`src/rtl/snn_param_core.sv`:
```
// Two-image SNN feature datapath: 3x3 conv -> quantize -> 2x2 max-pool -> per-row FC -> quantize,
// then a thresholded L1/Chebyshev distance between the A and B feature vectors.
module snn_param_core #(
  parameter int IMG_W  = 6,
  parameter int THRESH = 16,
  parameter int OUT_W  = 10
) (
  input  logic             clk,
  input  logic             rst_n,
  input  logic             in_valid,
  input  logic [7:0]       img,
  input  logic [7:0]       ker,
  input  logic [7:0]       weight,
  input  logic             dist_mode,
  output logic             busy,
  output logic             out_valid,
  output logic [OUT_W-1:0] out_data
);
  localparam int C     = IMG_W - 2;
  localparam int P     = C / 2;
  localparam int N     = P * P;
  localparam int NPIX  = IMG_W * IMG_W;
  localparam int FRAME = 2 * NPIX;
  localparam int SR    = 2 * IMG_W + 2;
  localparam int PIX_W = $clog2(FRAME);
  localparam int RC_W  = $clog2(IMG_W);
  localparam int PW    = (P > 1) ? $clog2(P) : 1;
  localparam int FW    = $clog2(P * 65025 + 1);
  localparam int DW    = $clog2(N * 255 + 1) + 1;
  localparam logic [31:0] SAT_MAX = 32'((64'd1 << OUT_W) - 64'd1);

  logic [PIX_W-1:0] pix_q, pix_d;
  logic [RC_W-1:0]  row_q, row_d, col_q, col_d;
  logic             done_q, done_d, busy_q, busy_d, mode_q, mode_d;
  logic [7:0]       ker_q [9], ker_d [9];
  logic [7:0]       w_q [N], w_d [N];
  logic [7:0]       sr_q [SR], sr_d [SR];
  logic             s1_v_q, s1_v_d, s1_last_q, s1_last_d, s1_b_q, s1_b_d;
  logic [7:0]       s1_q_q, s1_q_d;
  logic [RC_W-1:0]  s1_cr_q, s1_cr_d, s1_cc_q, s1_cc_d;
  logic [7:0]       pm_q [P], pm_d [P];
  logic [FW-1:0]    fc_q [P], fc_d [P];
  logic [7:0]       da_q [N], da_d [N];
  logic [DW-1:0]    acc_q, acc_d;
  logic             s2_last_q, s2_last_d, out_valid_q, out_valid_d;
  logic [OUT_W-1:0] out_data_q, out_data_d;

  logic             accept, last_pix;
  logic [7:0]       win [9];
  logic [19:0]      conv_sum;
  logic [7:0]       conv_q;
  logic [PW-1:0]    pj;
  logic [7:0]       m_val, wsel, fval, dval, da_sel;
  logic [FW-1:0]    fsum;
  logic [DW-1:0]    fold;
  logic [31:0]      acc_ext;

  // Window tap gi sits (2-row)*IMG_W + (2-col) pixels behind the incoming one.
  generate
    for (genvar gi = 0; gi < 9; gi++) begin : g_win
      localparam int OFF = (2 - gi / 3) * IMG_W + (2 - gi % 3);
      if (OFF == 0) begin : g_cur
        assign win[gi] = img;
      end else begin : g_buf
        assign win[gi] = sr_q[OFF-1];
      end
    end
  endgenerate

  always_comb begin
    conv_sum = '0;
    for (int i = 0; i < 9; i++) conv_sum = conv_sum + 20'(win[i]) * 20'(ker_q[i]);
    conv_q = 8'(conv_sum / 20'd2295);
  end

  always_comb begin
    accept    = in_valid && !done_q;
    last_pix  = (pix_q == PIX_W'(FRAME - 1));
    pix_d     = pix_q;
    row_d     = row_q;
    col_d     = col_q;
    done_d    = done_q;
    busy_d    = busy_q;
    mode_d    = mode_q;
    ker_d     = ker_q;
    w_d       = w_q;
    sr_d      = sr_q;
    s1_v_d    = accept && (row_q >= RC_W'(2)) && (col_q >= RC_W'(2));
    s1_last_d = accept && last_pix;
    s1_b_d    = (pix_q >= PIX_W'(NPIX));
    s1_q_d    = conv_q;
    s1_cr_d   = row_q - RC_W'(2);
    s1_cc_d   = col_q - RC_W'(2);
    if (accept) begin
      pix_d = last_pix ? '0 : pix_q + PIX_W'(1);
      if (col_q == RC_W'(IMG_W - 1)) begin
        col_d = '0;
        row_d = (row_q == RC_W'(IMG_W - 1)) ? '0 : row_q + RC_W'(1);
      end else begin
        col_d = col_q + RC_W'(1);
      end
      sr_d[0] = img;
      for (int i = 1; i < SR; i++) sr_d[i] = sr_q[i-1];
      for (int i = 0; i < 9; i++) if (pix_q == PIX_W'(i)) ker_d[i] = ker;
      for (int i = 0; i < N; i++) if (pix_q == PIX_W'(i)) w_d[i] = weight;
      if (pix_q == '0) begin
        mode_d = dist_mode;
        busy_d = 1'b1;
      end
      if (last_pix) done_d = 1'b1;
    end
    // The result cycle closes the frame; input is accepted again from the next cycle.
    if (out_valid_q) begin
      busy_d = 1'b0;
      done_d = 1'b0;
    end
  end

  always_comb begin
    pm_d      = pm_q;
    fc_d      = fc_q;
    da_d      = da_q;
    acc_d     = acc_q;
    pj        = PW'(s1_cc_q >> 1);
    m_val     = '0;
    wsel      = '0;
    fsum      = '0;
    fval      = '0;
    dval      = '0;
    da_sel    = '0;
    fold      = acc_q;
    s2_last_d = s1_v_q && s1_last_q;
    if (s1_v_q) begin
      for (int jj = 0; jj < P; jj++) begin
        if (PW'(jj) == pj) begin
          m_val    = (pm_q[jj] > s1_q_q) ? pm_q[jj] : s1_q_q;
          pm_d[jj] = (!s1_cr_q[0] && !s1_cc_q[0]) ? s1_q_q : m_val;
        end
      end
      // Odd row, odd column completes pooled m[i][pj]; fold it into every FC column.
      if (s1_cr_q[0] && s1_cc_q[0]) begin
        for (int jj = 0; jj < P; jj++) begin
          wsel = '0;
          for (int kk = 0; kk < P; kk++) if (PW'(kk) == pj) wsel = w_q[kk*P+jj];
          fsum     = ((pj == '0) ? '0 : fc_q[jj]) + FW'(m_val) * FW'(wsel);
          fc_d[jj] = fsum;
          fval     = 8'(fsum / FW'(P * 255));
          if (pj == PW'(P - 1)) begin
            for (int ii = 0; ii < P; ii++) begin
              if (PW'(ii) == PW'(s1_cr_q >> 1)) begin
                if (!s1_b_q) begin
                  da_d[ii*P+jj] = fval;
                end else begin
                  da_sel = da_q[ii*P+jj];
                  dval   = (da_sel >= fval) ? da_sel - fval : fval - da_sel;
                  if (mode_q) fold = (DW'(dval) > fold) ? DW'(dval) : fold;
                  else        fold = fold + DW'(dval);
                end
              end
            end
          end
        end
        acc_d = fold;
      end
    end
    if (accept && pix_q == '0) acc_d = '0;

    acc_ext     = 32'(acc_q);
    out_valid_d = s2_last_q;
    out_data_d  = '0;
    if (s2_last_q) begin
      if (acc_ext < 32'(THRESH))   out_data_d = '0;
      else if (acc_ext > SAT_MAX)  out_data_d = OUT_W'(SAT_MAX);
      else                         out_data_d = OUT_W'(acc_ext);
    end
  end

  always_ff @(posedge clk or negedge rst_n) begin
    if (!rst_n) begin
      pix_q       <= '0;
      row_q       <= '0;
      col_q       <= '0;
      done_q      <= 1'b0;
      busy_q      <= 1'b0;
      mode_q      <= 1'b0;
      for (int i = 0; i < 9; i++)  ker_q[i] <= '0;
      for (int i = 0; i < N; i++)  w_q[i]   <= '0;
      for (int i = 0; i < SR; i++) sr_q[i]  <= '0;
      for (int i = 0; i < P; i++)  pm_q[i]  <= '0;
      for (int i = 0; i < P; i++)  fc_q[i]  <= '0;
      for (int i = 0; i < N; i++)  da_q[i]  <= '0;
      s1_v_q      <= 1'b0;
      s1_last_q   <= 1'b0;
      s1_b_q      <= 1'b0;
      s1_q_q      <= '0;
      s1_cr_q     <= '0;
      s1_cc_q     <= '0;
      acc_q       <= '0;
      s2_last_q   <= 1'b0;
      out_valid_q <= 1'b0;
      out_data_q  <= '0;
    end else begin
      pix_q       <= pix_d;
      row_q       <= row_d;
      col_q       <= col_d;
      done_q      <= done_d;
      busy_q      <= busy_d;
      mode_q      <= mode_d;
      ker_q       <= ker_d;
      w_q         <= w_d;
      sr_q        <= sr_d;
      pm_q        <= pm_d;
      fc_q        <= fc_d;
      da_q        <= da_d;
      s1_v_q      <= s1_v_d;
      s1_last_q   <= s1_last_d;
      s1_b_q      <= s1_b_d;
      s1_q_q      <= s1_q_d;
      s1_cr_q     <= s1_cr_d;
      s1_cc_q     <= s1_cc_d;
      acc_q       <= acc_d;
      s2_last_q   <= s2_last_d;
      out_valid_q <= out_valid_d;
      out_data_q  <= out_data_d;
    end
  end

  assign busy      = busy_q;
  assign out_valid = out_valid_q;
  assign out_data  = out_data_q;
endmodule
```
`config.mk`:
```
export PLATFORM = ihp-sg13g2
export DESIGN_NAME = snn_param_core
export DESIGN_NICKNAME = d
export VERILOG_FILES = /design/src/rtl/snn_param_core.sv
export SDC_FILE = /design/constraint.sdc
export NUM_CORES = 2
export LEC_CHECK = 0
export ABC_AREA = 1
export BUFFER_PORTS_ARGS = -buffer_cell sg13g2_buf_2
export CAP_MARGIN = 20
export CORE_UTILIZATION = 40
export DETAILED_ROUTE_END_ITERATION = 8
export HOLD_SLACK_MARGIN = 0.06
export PLACE_DENSITY = 0.52
export SYNTH_ARGS = -nofsm -noshare
export SYNTH_HDL_FRONTEND = slang
export SYNTH_SLANG_ARGS = --single-unit
```
`constraint.sdc`:
```
create_clock -name clk -period 34.4 [get_ports clk]
set_input_delay 1.72 -clock clk [delete_from_list [all_inputs] [get_ports clk]]
set_output_delay 1.72 -clock clk [all_outputs]
set_load 0.02 [all_outputs]
```
# [Word level (Yosys, flattened, before mapping)]
# Index checks and enable logic that the tools add are counted.
[word_totals] register_bits=352 inputBits=28 word_cells=215 output_inout_bits=12
[op_classes] div_mod_pow=3 add_sub_neg=27 muxes=59 n_mul=11 n_eq_ne=11 n_lt_le_gt_ge=15 bitwise=3 reduce_logical=35
[ops] op="$mux W11" count=29
[ops] op="$mul A8 B8 Y16" count=11
[ops] op="$mux W8" count=16
[ops] op="$add A20 B16 Y20" count=4
[ops] op="$sub A8 B8 Y8" count=8
[ops] op="$add A11 B8 Y11" count=4
[ops] op="$gt A8 B11 Y1" count=4
[ops] op="$add A17 B16 Y17" count=2
[ops] op="$div A17 B9 Y17 const B" count=2
[ops] op="$mux W17" count=2
[ops] op="$ge A8 B8 Y1" count=4
[ops] op="$reduce_and A2 Y1" count=16
[ops] op="$mux W10" count=3
[ops] op="$eq A7 B3 Y1 const B" count=4
[ops] op="$add A19 B16 Y20" count=1
[ops] op="$div A20 B12 Y20 const B" count=1
[ops] op="$add A18 B16 Y19" count=1
[ops] op="$add A17 B16 Y18" count=1
[ops] op="$add A16 B16 Y17" count=1
[ops] op="$gt A8 B8 Y1" count=2
[ops] op="$eq A7 B2 Y1 const B" count=2
[ops] op="$gt A11 B10 Y1 const B" count=1
[ops] op="$lt A11 B5 Y1 const B" count=1
[ops] op="$reduce_and A5 Y1" count=2
[ops] op="17 further kinds" count=42

# [Longest topological paths before layout]
[depth] ltp_word=42 mapped_depth=202 ltp_nobuf=184

# [Least setup slack after synthesis]
# OpenSTA, ideal clock, no wires.
[synth_path] path_kind="flip-flop to flip-flop" startpoint="register s1_q_q[7]" endpoint="register acc_q[3]" setup_ns=0.116 n_path_buf=18 stages_incl_launch_ff=148 arrival_time_ns=12.162 synth_period_minus_slack_ns=12.278 setup_slack_ns=22.122 t_required_ns=34.284 path_cell_list="dfrbpq_1 -> buf_16 -> xnor2_1 -> nand3_1 -> nor2_2 -> nand2_2 -> nand2_1 -> buf_16 -> nand2_2 -> buf_8 -> nand2_2 -> nand3_1 -> buf_2 -> nand2_2 -> buf_8 -> inv_4 -> buf_8 -> nand2_2 -> [112 not listed] -> inv_4 -> o21ai_1 -> a21o_2 -> o21ai_1 -> nor3_1 -> nand2_2 -> buf_8 -> nand2b_1 -> nand2_2 -> o21ai_1 -> nand2_2 -> nand2_2 -> nand2_2 -> nand2_2 -> nand2_2 -> nand2_2 -> nand2_2 -> nand2_1"
[synth_between] elab_chain_cells=42 word_cells_on_any_way=65 classes_between="14 x add/sub; 2 x mul; 2 x div; 10 x order compare; 37 x mux"
[synth_lines] element="from (decl)" line_no="39" source="logic [7:0] s1_q_q, s1_q_d;"
[synth_lines] element="from (signal assigned)" line_no="218" source="s1_q_q <= s1_q_d;"
[synth_lines] element="$gt A8 B8 Y1" line_no="136" source="m_val = (pm_q[jj] > s1_q_q) ? pm_q[jj] : s1_q_q;"
[synth_lines] element="$mux W8" line_no="136"
[synth_lines] element="$mux W8 (*)" line_no="135" source="if (PW'(jj) == pj) begin"
[synth_lines] element="$mux W8 (*)" line_no="133" source="if (s1_v_q) begin"
[synth_lines] element="$mul A8 B8 Y16" line_no="145" source="fsum = ((pj == '0) ? '0 : fc_q[jj]) + FW'(m_val) * FW'(wsel);"
[synth_lines] element="$add A17 B16 Y17" line_no="145"
[synth_lines] element="$div A17 B9 Y17" line_no="147" source="fval = 8'(fsum / FW'(P * 255));"
[synth_lines] element="$sub A8 B8 Y8 or $ge A8 B8 Y1 (tied branches)" line_no="155" source="dval = (da_sel >= fval) ? da_sel - fval : fval - da_sel;"
[synth_lines] element="[24 not listed]"
[synth_lines] element="$mux W11" line_no="133"
[synth_lines] element="$gt A8 B11 Y1" line_no="156" source="if (mode_q) fold = (DW'(dval) > fold) ? DW'(dval) : fold;"
[synth_lines] element="$mux W11 (2 in a row)" line_no="156"
[synth_lines] element="$mux W11" line_no="151" source="if (!s1_b_q) begin"
[synth_lines] element="$mux W11" line_no="150" source="if (PW'(ii) == PW'(s1_cr_q >> 1)) begin"
[synth_lines] element="$mux W11 (*)" line_no="148" source="if (pj == PW'(P - 1)) begin"
[synth_lines] element="$mux W11 (*) (2 in a row)"
[synth_lines] element="$mux W11 (*)" line_no="166" source="if (accept && pix_q == '0) acc_d = '0;"
[synth_lines] element="to (signal assigned)" line_no="198" source="acc_q <= '0;"
[synth_lines] element="to (signal assigned)" line_no="221" source="acc_q <= acc_d;"
[synth_lines] element="to (decl)" line_no="44" source="logic [DW-1:0] acc_q, acc_d;"
# Every way passes the cells marked *; elsewhere a longest branch is shown, timed or not. The select of a mux whose other input is x is not followed.
# A chain may end at the register's enable or synchronous reset.

# [Final worst setup path]
[layout_path] startpoint="register s1_q_q[6]" endpoint="register acc_q[1]"
# The elaborated chain is that of the path after synthesis.

==> metrics.md <==
| Metric | Value |
|---|---|
| Overall overflow remaining after global route | `0` |
| Filler Cell Count | `15359` |
| Timing-limited maximum frequency | `65.2 MHz` |
| Worst vdd rail ir drop | `between 500 and 600 uV` |
| Measured slew at the worst slew-check pin | `approximately 930 ps` |
| Via count of the first global-routing pass | `approximately 48000` |
| Horizontal die dimension | `518 um` |
| Input/output buffers | `39` |
| I/O pin count | `40` |
| Type of origin of the critical path | `flip-flop` |
| Total of hold buffers inserted after clock tree synthesis | `0` |
| Power spent charging and discharging nets | `~150 uW` |
| Switching part of the total power | `between 10% and 20%` |
| Antenna violations before repair | `1` |
| Initial DRT Pass Iterations | `5` |
| Dominant cell type by area after synthesis | `sg13g2_dfrbpq_1` |
| Worst min path class | `flip-flop to flip-flop` |
| Post-route DRC | `0` |
| Cell row count | `127` |
| Post-synthesis instance area | `0.0932 mm2` |
| Footprint of the multi-input gates | `0.0653 mm2` |
| CTS tree | `done` |
| Top cell by count, worst path | `sg13g2_nand2_2` |
| Max-fanout violation count | `0` |
| Crit end category | `flip-flop` |
| Crit path time final | `15330 ps` |
| Startpoint-to-endpoint class of the critical path | `flip-flop to flip-flop` |
| Gate power share | `1.5%` |
| Final Core Density | `between 40 and 50%` |
| Net count after synthesis | `8164` |
| Fin. max-slew vios | `0` |
| Number of resized instances in the post-cts repair step | `0` |
| Post-synth top flop | `sg13g2_dfrbpq_1` |
| Maximum level of the CTS H-tree | `3` |
| Synthesis Warnings | `1` |
| Max-cap violations | `0` |
| TAP cells | `0` |
| Layout cell share with drive strength beyond 1 | `between 8 and 9%` |
| Worst endpoint required time | `roughly 35000 ps` |
| Outcome | `finished clean` |
| Largest net degree at the start of global routing | `9` |
| Post-CTS setup buffer count | `0` |
| Area taken by flip-flops and latches | `0.0172 mm2` |
| Starting Density | `between 40 and 50%` |
| Share of Yosys cell area claimed by the top area cell type | `a little under a fifth` |
| Setup repair after global routing missed its margin | `no` |
| Final HPWL from detailed placement | `176000 um` |
| Root buffer selected by CTS | `sg13g2_buf_16` |
| Post-route clock skew | `between 20 and 25 ps` |
| Total CTS buffers | `53` |
| Full die area | `0.268 mm2` |
| GRT Total Usage | `9.85%` |
| Area Growth Syn to Fin | `0.0954%` |
| Floorplan die height | `slightly above 500 um` |
| Critical path fanouts, max | `8` |
| Unique cell type count in the Yosys netlist | `between 40 and 50` |
| Source-to-sink clock delay at the later pin of the worst-skew pair | `between 300 and 400 ps` |
| Highest routing layer actually used | `Metal5` |
| Cell Pwr Density | `roughly 10 mW/mm2` |
| Worst EP arrival | `~16000 ps` |
| Routed Antenna Nets | `0` |
| Worst reg2reg path depth | `approximately 160` |
| Period utilization | `between 40% and 50%` |
| Sequential area share after synthesis | `18.5%` |
| Wire length on Metal3 | `between 80000 and 90000 um` |
| Number of nets in the layout | `between 8000 and 9000` |
| Via-to-Cell Ratio | `around 5.9` |
| Flop and latch count out of synthesis | `352` |
| Routed length per instance | `25.4 um` |
| DRT iter0 DRCs | `2374` |
| Power share of the clock group | `41.2%` |
| Critical path origin | `s1_q_q[6]$_DFF_PN0_` |
| Worst slew slack as a fraction of its limit | `62.9%` |
| Critical Path Slowest Stage Cell | `sg13g2_xnor2_1` |
| Mapped Cells | `a little over 8000` |
| Amount of wire on Metal4 after detailed routing | `around 6700 um` |
| Hold violation count in the final report | `0` |
| Cell with the most instances after synthesis | `sg13g2_nand2_1` |
| Floorplan Core Area | `around 0.23 mm2` |
| Number of diodes added for antenna fixing | `0` |
| Setup_tns | `0 ps` |
| Largest stage delay, worst path | `approximately 280 ps` |
| LEAKAGE | `about 9 uW` |
| Worst reg-to-reg setup slack | `19070 ps` |
| Clock slew seen by the registers of the worst setup and hold paths | `30 ps` |
| Via Count | `around 48000` |
| First-pass GRT wire length | `314000 um` |
| TritonCTS sink count | `352` |
| Commonest cells post-synth | `1437 x sg13g2_nand2_1, 797 x sg13g2_xnor2_1, 791 x sg13g2_xor2_1` |
| Metal2 WL | `about 110000 um` |
| Cell internal power dissipation | `slightly below 800 uW` |
| Average instance area after synthesis | `11.5 um2` |
| Global placer's final weighted congestion | `between 0.4 and 0.5` |
| Setup violation total in the final timing report | `0` |
| Sequential fraction of design power | `a little under three fifths` |
| Clock Path Buffers | `3` |
| Critical path endpoint | `acc_q[1]$_DFFE_PN0P_` |
| Endpoint of the worst register-to-register path | `acc_q[1]$_DFFE_PN0P_` |
| Final wirelength | `around 210000 um` |
| Crit Reg-Reg Startpoint | `s1_q_q[6]$_DFF_PN0_` |
| Ranking of synthesized cells by area | `sg13g2_dfrbpq_1 18%, sg13g2_xnor2_1 12%, sg13g2_xor2_1 12%` |
cells in the final DEF (no fill, tap or decap), types with 327 or more instances in the layout:
cell and instances:
sg13g2_o21ai_1 412, sg13g2_inv_1 789, sg13g2_nand2_2 327, sg13g2_nor2_1 769, sg13g2_xnor2_1 797, sg13g2_a21oi_1 712, sg13g2_xor2_1 791, sg13g2_nand2_1 1437
sg13g2_buf_1 359, sg13g2_dfrbpq_1 352
sequential cells by signal, indices dropped and copies added (netlist names), 3 cells and up:
register	flops
da_q	32
fc_q	34
acc_q	11
col_q	3
pix_q	7
pm_q	16
s1_q_q	8
w_q	32
row_q	3
out_data	10
ker_q	72
sr_q	112
stage by stage:
step | instance area (um2) | worst slack, ps | hold slack [ps] | std cells | total power (uW)
floorplan | 93200 | 22120 | 193 | 8136 | 550
global placement | 90700 | 19640 | 246 | 8112 | 562
detailed placement | 90700 | 19280 | 240 | 8112 | 562
CTS | 93300 | 19220 | 248 | 8169 | 945
global route | 93300 | 17280 | 267 | 8169 | 962
finish | 93300 | 19070 | 240 | 8169 | 947
power groups by stage:
stage	Sequential [uW]	Combinational [uW]	Clock (uW)
6_report	543	14.3	390
5_1_grt	542	15.9	404
4_1_cts	543	14.9	387
3_5_place_dp	547	14.8	0
3_3_place_gp	547	14.9	0
2_1_floorplan	548	2.47	0
final cells by class:
class / count / share of cell area (%)
Timing Repair Buffer: 398 / 3.17
Clock buffer: 57 / 2.77
Multi-Input combinational cell: 6480 / 70.0
Sequential cell: 352 / 18.5
Inverter: 882 / 5.57
worst min-delay path by stage:
stage                     startpoint              endpoint  slack, ps  depth (start not counted)
2_1_floorplan  out_valid_d$_DFF_PN0_   out_valid$_DFF_PN0_        190                          0
3_3_place_gp    col_q[0]$_DFFE_PN0P_  s1_cc_q[0]$_DFF_PN0_        250                          0
3_5_place_dp    col_q[0]$_DFFE_PN0P_  s1_cc_q[0]$_DFF_PN0_        240                          0
4_1_cts         col_q[0]$_DFFE_PN0P_  s1_cc_q[0]$_DFF_PN0_        250                          0
5_1_grt         col_q[0]$_DFFE_PN0P_  s1_cc_q[0]$_DFF_PN0_        270                          0
6_report        row_q[0]$_DFFE_PN0P_  s1_cr_q[0]$_DFF_PN0_        240                          0
metal layers:
| metal | global-route usage (%) | up-vias |
|---|---|---|
| Metal3 | 15.9 | 801 |
| Metal5 | 0 | - |
| Metal2 | 23.9 | 21919 |
| Metal1 | - | 25532 |
| Metal4 | 0.252 | 8 |
worst max-delay path, delay by kind of cell, from the launching register on:
kind | cells | cell delay, ps
AOI/OAI and AO/OA | 15 | 1580
buffers and inverters | 18 | 2250
and+or+nand+nor | 114 | 9590
DFF | 1 | 250
xor gates and xnor gates | 9 | 1570
cells by family (layout without fill, tap and decap cells):
family | after synthesis | after routing | share of synthesized area (%)
flops | 352 | 352 | 18.5
simple gates | 3544 | 3544 | 31.3
xor+xnor | 1588 | 1588 | 24.7
mux | 13 | 13 | 0.255
buf+inv | 1304 | 1337 | 11.4
compound gates | 1335 | 1335 | 13.8
(Power assumes the default switching activity.)
